File: config.mk
export PLATFORM = ihp-sg13g2
export DESIGN_NAME = spi_master_word
export DESIGN_NICKNAME = d
export VERILOG_FILES = /design/src/rtl/spi_pkg.sv /design/src/rtl/spi_clk_div.sv /design/src/rtl/spi_master_word.sv
export SDC_FILE = /design/constraint.sdc
export NUM_CORES = 1
export LEC_CHECK = 0
export ABC_AREA = 1
export BUFFER_PORTS_ARGS = -buffer_cell sg13g2_buf_2
export CAP_MARGIN = 30
export CORE_AREA = 18 18 158 161
export DETAILED_ROUTE_END_ITERATION = 6
export DIE_AREA = 0 0 176 179
export GPL_TIMING_DRIVEN = 0
export SYNTH_ARGS = -nofsm -noshare
export SYNTH_HDL_FRONTEND = slang
export SYNTH_HIERARCHICAL = 1
export SYNTH_SLANG_ARGS = --single-unit
File: constraint.sdc
create_clock -name clk -period 2.7 [get_ports clk]
set_input_delay 0.81 -clock clk [delete_from_list [all_inputs] [get_ports clk]]
set_output_delay 0.81 -clock clk [all_outputs]
set_load 0.03 [all_outputs]
File: src/rtl/spi_pkg.sv
// Shared definitions for the word-wide SPI master: state encoding, SPI mode codes
// and the divider rule that treats a zero clk_div as one.
package spi_pkg;

  typedef enum logic [2:0] {
    ST_IDLE  = 3'd0,
    ST_SETUP = 3'd1,
    ST_SHIFT = 3'd2,
    ST_HOLD  = 3'd3,
    ST_WAIT  = 3'd4
  } state_e;

  // {cpol, cpha}
  localparam logic [1:0] MODE0 = 2'b00;
  localparam logic [1:0] MODE1 = 2'b01;
  localparam logic [1:0] MODE2 = 2'b10;
  localparam logic [1:0] MODE3 = 2'b11;

  function automatic logic [31:0] eff_div(input logic [31:0] d);
    return (d == 32'd0) ? 32'd1 : d;
  endfunction

endpackage

File: src/rtl/spi_clk_div.sv
// Half-period timer: ticks on the last cycle of each D-cycle half-period.
// Synchronously cleared while the master is idle, waiting, or restarting a phase.
module spi_clk_div
  import spi_pkg::*;
#(
  parameter int unsigned DIV_W = 16
) (
  input  logic             clk,
  input  logic             clear,
  input  logic [DIV_W-1:0] div,
  output logic             tick
);

  logic [DIV_W-1:0] d_eff;
  logic [DIV_W-1:0] cnt_q, cnt_d;

  assign d_eff = DIV_W'(eff_div(32'(div)));

  // >= rather than == so a mid-word shrink of clk_div cannot strand the counter
  assign tick = !clear && (cnt_q >= d_eff - DIV_W'(1));

  always_comb begin
    cnt_d = cnt_q + DIV_W'(1);
    if (clear || tick) cnt_d = '0;
  end

  always_ff @(posedge clk) begin
    cnt_q <= cnt_d;
  end

endmodule

File: src/rtl/spi_master_word.sv
// Word-wide SPI master with runtime mode and bit order, multi-slave chip select,
// and back-to-back words kept inside one CS frame until a word flagged last.
module spi_master_word
  import spi_pkg::*;
#(
  parameter int unsigned DATA_W   = 8,
  parameter int unsigned NUM_CS   = 1,
  parameter int unsigned DIV_W    = 16,
  parameter int unsigned CS_IDX_W = 1
) (
  input  logic                clk,
  input  logic                reset,
  input  logic [DIV_W-1:0]    clk_div,
  input  logic                cpol,
  input  logic                cpha,
  input  logic                lsb_first,
  input  logic [CS_IDX_W-1:0] cs_sel,
  input  logic                start,
  input  logic                last,
  input  logic [DATA_W-1:0]   tx_data,
  output logic [DATA_W-1:0]   rx_data,
  output logic                done,
  output logic                busy,
  output logic                sck,
  output logic                mosi,
  input  logic                miso,
  output logic [NUM_CS-1:0]   cs_n
);

  localparam int unsigned BitW = $clog2(DATA_W);

  state_e              state_q, state_d;
  logic                cpol_q, cpol_d, cpha_q, cpha_d, lsb_q, lsb_d, last_q, last_d;
  logic                fin_q, fin_d, sck_q, sck_d, mosi_q, mosi_d;
  logic                done_q, done_d, busy_q, busy_d;
  logic [DATA_W-1:0]   tx_sr_q, tx_sr_d, rx_sr_q, rx_sr_d, rx_data_q, rx_data_d;
  logic [BitW-1:0]     bit_cnt_q, bit_cnt_d;
  logic [NUM_CS-1:0]   cs_n_q, cs_n_d;
  logic                tick, div_clear, accept, cpha_eff, final_bit;

  function automatic logic head(input logic [DATA_W-1:0] w, input logic lsb);
    return lsb ? w[0] : w[DATA_W-1];
  endfunction

  function automatic logic [DATA_W-1:0] shift_out(input logic [DATA_W-1:0] w, input logic lsb);
    return lsb ? (w >> 1) : (w << 1);
  endfunction

  // Received bits enter from the side opposite the transmit head, so loopback round-trips.
  function automatic logic [DATA_W-1:0] shift_in(input logic [DATA_W-1:0] w, input logic lsb,
                                                 input logic b);
    return lsb ? {b, w[DATA_W-1:1]} : {w[DATA_W-2:0], b};
  endfunction

  assign div_clear = reset || (state_q == ST_IDLE) || (state_q == ST_WAIT) || fin_q;
  assign accept    = start && ((state_q == ST_IDLE) || (state_q == ST_WAIT));
  assign cpha_eff  = (state_q == ST_IDLE) ? cpha : cpha_q;
  assign final_bit = (bit_cnt_q == BitW'(DATA_W - 1));

  spi_clk_div #(
    .DIV_W(DIV_W)
  ) u_clk_div (
    .clk  (clk),
    .clear(div_clear),
    .div  (clk_div),
    .tick (tick)
  );

  always_comb begin
    state_d   = state_q;
    cpol_d    = cpol_q;
    cpha_d    = cpha_q;
    lsb_d     = lsb_q;
    last_d    = last_q;
    fin_d     = fin_q;
    sck_d     = sck_q;
    mosi_d    = mosi_q;
    done_d    = 1'b0;
    busy_d    = busy_q;
    tx_sr_d   = tx_sr_q;
    rx_sr_d   = rx_sr_q;
    rx_data_d = rx_data_q;
    bit_cnt_d = bit_cnt_q;
    cs_n_d    = cs_n_q;

    unique case (state_q)
      ST_IDLE: begin
        sck_d  = cpol_q;
        cs_n_d = '1;
        if (start) begin
          cpol_d = cpol;
          cpha_d = cpha;
          sck_d  = cpol;
          for (int i = 0; i < int'(NUM_CS); i++) cs_n_d[i] = (cs_sel != CS_IDX_W'(i));
        end
      end
      ST_WAIT:  sck_d = cpol_q;
      ST_SETUP: if (tick) state_d = ST_SHIFT;
      ST_SHIFT: begin
        if (fin_q) begin
          fin_d     = 1'b0;
          done_d    = 1'b1;
          rx_data_d = rx_sr_q;
          state_d   = ST_HOLD;
        end else if (tick) begin
          sck_d = ~sck_q;
          if (sck_q == cpol_q) begin
            if (cpha_q) begin
              mosi_d  = head(tx_sr_q, lsb_q);
              tx_sr_d = shift_out(tx_sr_q, lsb_q);
            end else begin
              rx_sr_d = shift_in(rx_sr_q, lsb_q, miso);
            end
          end else begin
            if (cpha_q) begin
              rx_sr_d = shift_in(rx_sr_q, lsb_q, miso);
            end else if (!final_bit) begin
              mosi_d  = head(tx_sr_q, lsb_q);
              tx_sr_d = shift_out(tx_sr_q, lsb_q);
            end
            if (final_bit) fin_d = 1'b1;
            else           bit_cnt_d = bit_cnt_q + BitW'(1);
          end
        end
      end
      ST_HOLD: begin
        if (tick) begin
          busy_d  = 1'b0;
          state_d = last_q ? ST_IDLE : ST_WAIT;
          if (last_q) cs_n_d = '1;
        end
      end
      default: state_d = ST_IDLE;
    endcase

    if (accept) begin
      lsb_d     = lsb_first;
      last_d    = last;
      busy_d    = 1'b1;
      bit_cnt_d = '0;
      fin_d     = 1'b0;
      state_d   = ST_SETUP;
      // cpha=0 presents the first bit before the leading edge
      if (!cpha_eff) begin
        mosi_d  = head(tx_data, lsb_first);
        tx_sr_d = shift_out(tx_data, lsb_first);
      end else begin
        tx_sr_d = tx_data;
      end
    end
  end

  always_ff @(posedge clk) begin
    if (reset) begin
      state_q   <= ST_IDLE;
      cpol_q    <= 1'b0;
      cpha_q    <= 1'b0;
      lsb_q     <= 1'b0;
      last_q    <= 1'b0;
      fin_q     <= 1'b0;
      sck_q     <= 1'b0;
      mosi_q    <= 1'b0;
      done_q    <= 1'b0;
      busy_q    <= 1'b0;
      tx_sr_q   <= '0;
      rx_sr_q   <= '0;
      rx_data_q <= '0;
      bit_cnt_q <= '0;
      cs_n_q    <= '1;
    end else begin
      state_q   <= state_d;
      cpol_q    <= cpol_d;
      cpha_q    <= cpha_d;
      lsb_q     <= lsb_d;
      last_q    <= last_d;
      fin_q     <= fin_d;
      sck_q     <= sck_d;
      mosi_q    <= mosi_d;
      done_q    <= done_d;
      busy_q    <= busy_d;
      tx_sr_q   <= tx_sr_d;
      rx_sr_q   <= rx_sr_d;
      rx_data_q <= rx_data_d;
      bit_cnt_q <= bit_cnt_d;
      cs_n_q    <= cs_n_d;
    end
  end

  assign rx_data = rx_data_q;
  assign done    = done_q;
  assign busy    = busy_q;
  assign sck     = sck_q;
  assign mosi    = mosi_q;
  assign cs_n    = cs_n_q;

endmodule

After elaboration in Yosys (flattened, before gate mapping)
Cells that the tools add are included.
- register bits: 56
- bits of input ports: 33
- output and inout bits: 13
- word-level logic and storage cells: 127
- add/subtract/negate cells: 3
- order comparisons: 1
- eq/ne operators: 21
- multiplexer cells: 50
- bitwise operators: 6
- reductions and logical operators: 29
- operators by type and width (cell ; count):
    $mux 8 ; 15
    $mux 1 ; 27
    $add 16x1->16 const B ; 1
    $ge 16x16->1 ; 1
    $logic_not 16->1 ; 1
    $mux 16 ; 1
    $sub 16x1->16 const B ; 1
    $mux 3 ; 4
    $pmux 3 s4 ; 1
    $ne 2x1->1 const B ; 5
    $reduce_and 5->1 ; 2
    $reduce_bool 2->1 ; 5
    $ne 3x3->1 const B ; 3
    $ne 2x2->1 const B ; 4
    $reduce_and 4->1 ; 2
    $eq 3x2->1 const B ; 2
    $eq 3x3->1 const B ; 2
    $ne 3x2->1 const B ; 2
    $not 1->1 ; 6
    $reduce_and 2->1 ; 3
    $reduce_and 3->1 ; 2
    $reduce_and 6->1 ; 1
    $reduce_or 2->1 ; 3
    $logic_or 1x1->1 ; 5
    10 further kinds ; 11

Longest topological paths before layout
Gate-level depths: netlist of the first run.
- depth after elaboration: 11
- depth in mapped cells: 31
- gate-level depth less buffers: 30

Cells and area by module
The synthesis of the first run kept the hierarchy.
- modules (own cells, without submodules) (module ; times used ; cells an instance ; area each (um^2) ; sequential area each (um^2)):
    spi_master_word ; 1 ; 331 ; 4468.8 ; 1959.6
    spi_clk_div ; 1 ; 186 ; 2403.9 ; 783.8

Least setup slack after synthesis of the first run
OpenSTA, ideal clock, no wires.
- kind: in2reg
- from: input port clk_div[11]
- to: register tx_sr_q[4]
- setup time: 0.121 ns
- arrival: 2.760 ns
- data required time: 2.579 ns
- setup slack: -0.180 ns
- cell stages on the path: 27
- path buffers: 1
- cell sequence: nor2_1 -> nand2_2 -> nor2_1 -> nand3_1 -> nand2b_2 -> nor2_2 -> inv_2 -> nor2_2 -> inv_2 -> nor3_2 -> xnor2_1 -> xnor2_1 -> nand2_1 -> nor2_2 -> nand2_1 -> nor3_2 -> nand2_1 -> a21oi_1 -> inv_1 -> nor2_1 -> nand2_2 -> nor2_2 -> a21oi_2 -> buf_8 -> nand2_2 -> nand2_1 -> nor2_1
- cells in the longest elaborated chain, start to end: 7
- RTL lines (element ; line ; text):
    start, declared ; spi_master_word.sv:13 ; input logic [DIV_W-1:0] clk_div,
    $logic_not 16->1 ; spi_pkg.sv:20 ; return (d == 32'd0) ? 32'd1 : d;
    $mux 16 (*) ; spi_pkg.sv:20 ;
    $sub 16x1->16 (*) ; spi_clk_div.sv:20 ; assign tick = !clear && (cnt_q >= d_eff - DIV_W'(1));
    $ge 16x16->1 (*) ; spi_clk_div.sv:20 ;
    $logic_and 1x1->1 (*) ; spi_clk_div.sv:20 ;
    net tick ; spi_master_word.sv:39 ; logic tick, div_clear, accept, cpha_eff, final_bit;
    $reduce_bool 2->1 (no line) (*) ; -- ;
    $reduce_and 6->1 (no line) (*) ; -- ;
    end signal, assigned ; spi_master_word.sv:181 ; tx_sr_q <= tx_sr_d;
    end, declared ; spi_master_word.sv:36 ; logic [DATA_W-1:0] tx_sr_q, tx_sr_d, rx_sr_q, rx_sr_d, rx_data_q, rx_data_d;
Mark *: on every way through the listed nets, which the timed path passes. The rest lies on a longest branch.
A chain may end at the register's enable or synchronous reset.

Worst setup path after layout of the first run
- from: input port clk_div[3]
- to: register tx_sr_q[5]
Same word-level chain as after synthesis.

==> results of run 1 <==
registers in the layout (all words and copies together) (netlist names):
| signal | flops |
|---|---|
| mosi | 1 |
| lsb_q | 1 |
| u_clk_div/cnt_q | 16 |
| sck | 1 |
| last_q | 1 |
| cpha_q | 1 |
| bit_cnt_q | 3 |
| fin_q | 1 |
| rx_data | 8 |
| cs_n | 1 |
| rx_sr_q | 8 |
| done | 1 |
| busy | 1 |
| cpol_q | 1 |
| state_q | 3 |
| tx_sr_q | 8 |
synthesized netlist by cell type:
| cell | count | share of area |
|---|---|---|
| buf_1 | 7 | 0.0074 |
| buf_8 | 4 | 0.014 |
| nand2b_1 | 7 | 0.0092 |
| a21oi_2 | 1 | 0.0021 |
| tiehi | 2 | 0.0021 |
| nor2_1 | 52 | 0.055 |
| nand4_1 | 2 | 0.0032 |
| nor2_2 | 9 | 0.014 |
| and2_1 | 2 | 0.0026 |
| a21oi_1 | 46 | 0.061 |
| nor2b_2 | 11 | 0.020 |
| nand2_2 | 11 | 0.017 |
| inv_4 | 1 | 0.0016 |
| nand3_1 | 29 | 0.038 |
| a221oi_1 | 6 | 0.013 |
| mux2_1 | 1 | 0.0026 |
| o21ai_1 | 35 | 0.046 |
| a22oi_1 | 6 | 0.0095 |
| buf_4 | 1 | 0.0021 |
| dfrbpq_1 | 56 | 0.40 |
| xor2_1 | 5 | 0.011 |
| buf_16 | 1 | 0.0066 |
| inv_2 | 7 | 0.0074 |
| nor3_2 | 9 | 0.021 |
| buf_2 | 3 | 0.0040 |
| nor2b_1 | 24 | 0.032 |
| nand2_1 | 91 | 0.096 |
| nand2b_2 | 2 | 0.0042 |
| nand3b_1 | 2 | 0.0037 |
| inv_1 | 57 | 0.045 |
| xnor2_1 | 17 | 0.036 |
| nor3_1 | 10 | 0.013 |
routing by layer:
| layer | vias to the layer above | track usage |
|---|---|---|
| Metal3 | 97 | 0.0838 |
| Metal5 | - | 0 |
| Metal2 | 1662 | 0.166 |
| Metal4 | 0 | 0.000880 |
| Metal1 | 2013 | - |
how the worst max path moves through the flow:
stage / to / slack (ps) / cells after the start
finish: tx_sr_q[5] / -280 / 28
global route: tx_sr_q[4] / -440 / 28
CTS: tx_sr_q[4] / -100 / 32
detailed placement: tx_sr_q[4] / -740 / 29
global placement: tx_sr_q[5] / -490 / 28
floorplan: tx_sr_q[4] / -90 / 26
repair_timing:
action / CTS / global route
resized for setup: 30 / 53
pin swaps: 32 / 40
setup buffers: 38 / 20
setup endpoints to repair: 32 / 43
hold endpoints to repair: 0 / 0
critical path, stage by stage:
cell and delay (ps):
buf_2 70, nor2_2 70, nand2_2 70, nand2b_2 140, buf_2 100, nor2_2 80, inv_2 50, nor2_2 70
inv_2 40, nor3_2 90, xnor2_1 140, xnor2_1 120, nand2_1 80, nor2_2 90, nand2_2 60, nor3_2 100
nand2_2 80, a21oi_2 90, inv_2 50, nor2_2 70, nand2_2 80, nor2_2 80, a21oi_2 90, buf_8 90
buf_16 80, nand2_2 30, nand2_1 40, nor2_1 60
metrics by stage:
stage,instances,power (mW)
finish,694,1.90
global route,694,1.98
detailed placement,631,1.42
floorplan,571,1.35
global placement,613,1.41
CTS,678,1.89
area by class of cell:
type / count / area [sq um]
Fill cell: 1199 / 10600
Multi-Input combinational cell: 378 / 3760
Sequential cell: 56 / 2740
Timing Repair Buffer: 115 / 1270
Tie cell: 56 / 406
Inverter: 65 / 376
Clock buffer: 9 / 212
Buffer: 15 / 187
logic make-up after synthesis:
logic type	count (synthesis)	share of synthesized area
AO/OA/AOI/OAI	94	0.131
XOR/XNOR	22	0.0465
buffers and inverters	81	0.0879
flip-flops	56	0.399
multiplexers	1	0.00264
other	2	0.00211
AND/OR/NAND/NOR	261	0.331
power groups by stage:
stage                     registers, mW  clock network [mW]  logic [mW]
after global placement             1.18                   0       0.230
after detailed placement           1.18                   0       0.243
after global routing               1.17               0.483       0.321
after CTS                          1.17               0.455       0.264
final                              1.17               0.440       0.290
after floorplan                    1.18                   0       0.169
==> impl_metrics.yaml, run 1 <==
logic_synthesis:
  yosysSeqAreaShare: 0.399
  synthCells: 517
  ys_seq_elements: 56
  ys.warnings.count: 4
  synth.distinct_cells: 32
  syn_avg_cell_area_sq_um: 13.3
  syn_area_sq_um: 6870
drt:
  first_iter_violations: 235
  vias: 3772
  maxUsedRoutingLayer: "Metal4"
  antenna_left: 0
  wire_per_inst_um: 20.5
  dr_wl_metal4_um: 539
  wl_um: 14200
  viasPerCell: 5.44
  routed-wl-metal3_um: 5470
  dr.pass1.iters: 5
  drc: 0
  drt-metal2-wl_um: 8230
placed_design:
  dpl.hpwl_um: 10600
  place_ws_ps: -739
  gp_congestion: 0.466
  placed_cell_area_sq_um: 7850
  portBuffers: 42
layout:
  syn_to_final_growth_pct: 30.3
  antenna_cells: 0
  final_core_util: 0.458
  final_nets: 729
  layout_common_cells: "buf_1 (67), nand2_1 (67), dfrbpq_1 (56), tiehi (56), inv_1 (55)"
  drive_gt1_frac: 0.265
  design_area_sq_um: 8950
clock_network:
  ctsHoldBuffers: 0
  cts_tree: "done"
  cts-buffers-inserted: 9
  cts_buffer_depth: 2
  clk_pin_slew_ps: 30
  clock_latency_ps: 170
  cts-htree-levels: 3
  cts.sinks: 56
  clock-root-buffer: "buf_8"
timing:
  fin_ws_ps: -281
  hold_viol: 0
  timing.setup.tns_ps: -5560
  fmax_ghz: 0.335
  fin_crit_sh: 1.10
  tightest_slew_ps: 252
  rsz0062_at_grt: "true"
  slew_headroom: 0.900
  holdWs_ps: 287
  drv_fanout: 0
  setup_violations: 26
  fin_skew_ps: 2.91
  slew_viol_final: 0
  finalWorstPathRequiredPeriod_ps: 2980
global_routing:
  antenna_found_initial: 0
  grt_pass1_vias: 3640
  grt_overflow: 0
  grt_pass1_wl_um: 22200
  grt_usage: 0.0599
  grt_max_degree: 9
worst_hold_path:
  holdCritStartpoint: "rx_data[3]"
  holdPathStages: 2
  hp-class: "flip-flop to flip-flop"
  whs_endpoint: "rx_data[3]"
job:
  cap_violations: 0
power_and_ir_drop:
  power_frac_comb: 0.153
  p_clk_frac: 0.231
  intPower_mw: 1.53
  ir_worst_vdd_uv: 6440
  p_leak_nw: 709
  powerDensity_nw_per_um2: 212
  p_switching_mw: 0.372
  p_seq_frac: 0.616
  sw_frac_of_total: 0.196
worst_setup_path:
  r2r-end: "u_clk_div/cnt_q[15]"
  r2r-start: "u_clk_div/cnt_q[1]"
  cp.arrival_ps: 3030
  crit_type: "primary input to flip-flop"
  worstSetupStartpoint: "clk_div[3]"
  required_ps: 2750
  r2r_slack_ps: 640
  r2r_cells: 15
  cp-end-kind: "flip-flop"
  cp_max_fo: 8
  startpoint_type: "primary input"
floorplanning:
  die_h_um: 179
  die_w_um: 176
  pin_count: 46
  die_area_sq_um: 31500
  core_sq_um: 19500
  initial_core_util: 0.352
  num_rows: 37
  tap_cells: 0
outcome:
  violations: "setup timing"
  status: "finished, violations left"
No activity file was read; power rests on OpenSTA's default activity.
==> inputs of run 2 (changes only) <==
Settings changed: BUFFER_PORTS_ARGS -buffer_cell sg13g2_buf_2 to -buffer_cell sg13g2_buf_4.
==> impl_metrics.yaml, run 2 (synthesized netlist as in run 1, its figures left out) <==
timing:
  slew_headroom: 0.900
  fmax_ghz: 0.349
  holdWs_ps: 294
  fin_crit_sh: 1.06
  setup_violations: 24
  hold_viol: 0
  drv_fanout: 0
  tightest_slew_ps: 250
  finalWorstPathRequiredPeriod_ps: 2860
  fin_skew_ps: 5.78
  fin_ws_ps: -164
  timing.setup.tns_ps: -2890
  rsz0062_at_grt: "true"
  slew_viol_final: 0
clock_network:
  cts-buffers-inserted: 9
  cts_buffer_depth: 2
  clock_latency_ps: 180
  cts.sinks: 56
  clock-root-buffer: "buf_8"
  cts-htree-levels: 3
  clk_pin_slew_ps: 30
  cts_tree: "done"
  ctsHoldBuffers: 0
placed_design:
  place_ws_ps: -721
  post-place-cells: 631
  placed_cell_area_sq_um: 8080
  dpl.hpwl_um: 10400
  portBuffers: 42
  gp_congestion: 0.467
job:
  cap_violations: 0
layout:
  largest_reg_flops: 16
  syn_to_final_growth_pct: 29.7
  final_nets: 719
  layout_commonest_cell: "nand2_1"
  nFillCells: 1197
  layout_common_cells: "nand2_1 (78), buf_1 (59), dfrbpq_1 (56), tiehi (56), inv_1 (55)"
  top_register: "u_clk_div/cnt_q"
  final_core_util: 0.456
  drive_gt1_frac: 0.234
  design_area_sq_um: 8910
  antenna_cells: 0
  instances_no_fill: 684
worst_setup_path:
  cp.arrival_ps: 2930
  required_ps: 2760
  startpoint_type: "primary input"
  cp_common_cell: "nand2_1"
  critPathSlowestCell: "nand3_1"
  crit_type: "primary input to flip-flop"
  cp_max_fo: 8
  cp-end-kind: "flip-flop"
  critical_path.max_stage_delay_ps: 110
power_and_ir_drop:
  powerDensity_nw_per_um2: 213
  ir_worst_vdd_uv: 2720
  p_leak_nw: 710
  power.total_mw: 1.90
drt:
  antenna_left: 0
  dr.pass1.iters: 4
  wl_um: 13500
  vias: 3646
  first_iter_violations: 182
  viasPerCell: 5.33
  wire_per_inst_um: 19.7
  drc: 0
outcome:
  violations: "setup timing"
  status: "finished, violations left"
floorplanning:
  pin_count: 46
  die_area_sq_um: 31500
  die_w_um: 176
  num_rows: 37
  die_h_um: 179
  initial_core_util: 0.352
  tap_cells: 0
  core_sq_um: 19500
global_routing:
  antenna_found_initial: 0
  grt_pass1_wl_um: 21900
  grt_overflow: 0
  grt_max_degree: 9
  grt_pass1_vias: 3580
  grt_usage: 0.0595
worst_hold_path:
  hp-class: "flip-flop to flip-flop"
## run 2: cell types whose count changed in the layout (fill, tap and decap cells not counted), moves of 7 or more
cell / previous run / this run
nor2_2: 27 / 20
buf_2: 44 / 7
buf_1: 67 / 59
nand2_2: 35 / 24
nand2_1: 67 / 78
nor2_1: 34 / 41
buf_4: 1 / 41
## run 2: timing repair
| action | CTS | global route |
|---|---|---|
| gates resized for setup | 28 | 20 |
| pin swaps | 33 | 32 |
| endpoints found under the setup margin | 32 | 35 |
| setup buffers | 37 | 11 |
## run 2: cell type report
cell class,instances,area (sq um),area share
multi-input cells,378,3670,0.412
flip-flops and latches,56,2740,0.308
repair buffers,104,1270,0.143
tie cells,56,406,0.0456
inverters,65,376,0.0421
plain buffers,16,232,0.0261
clock buffers,9,212,0.0238
## run 2: power breakdown
group | internal (mW) | switching (mW)
logic | 0.125 | 0.157
clock network | 0.246 | 0.201
registers | 1.16 | 0.0135
total | 1.53 | 0.371
## run 2: per-layer routing
metal,wire length [um],track usage
Metal3,5340,0.0855
Metal2,7850,0.162
Metal5,0,0
Metal4,308,0
## run 2: worst paths after layout
path | slack [ps] | startpoint | end | depth (start not counted)
worst max-delay path | -160 | clk_div[11] | tx_sr_q[4] | 32
worst min-delay path | 290 | rx_data[6] | rx_data[6] | 2
worst max register to register | 670 | u_clk_div/cnt_q[0] | tx_sr_q[4] | 30
worst min register to register | 290 | rx_data[6] | rx_data[6] | 2
## run 2: worst max-delay path, delay by kind of cell
family	cells	cell delay, ps
xor+xnor	1	110
buf+inv	5	380
compound gates	2	200
simple gates	24	1430
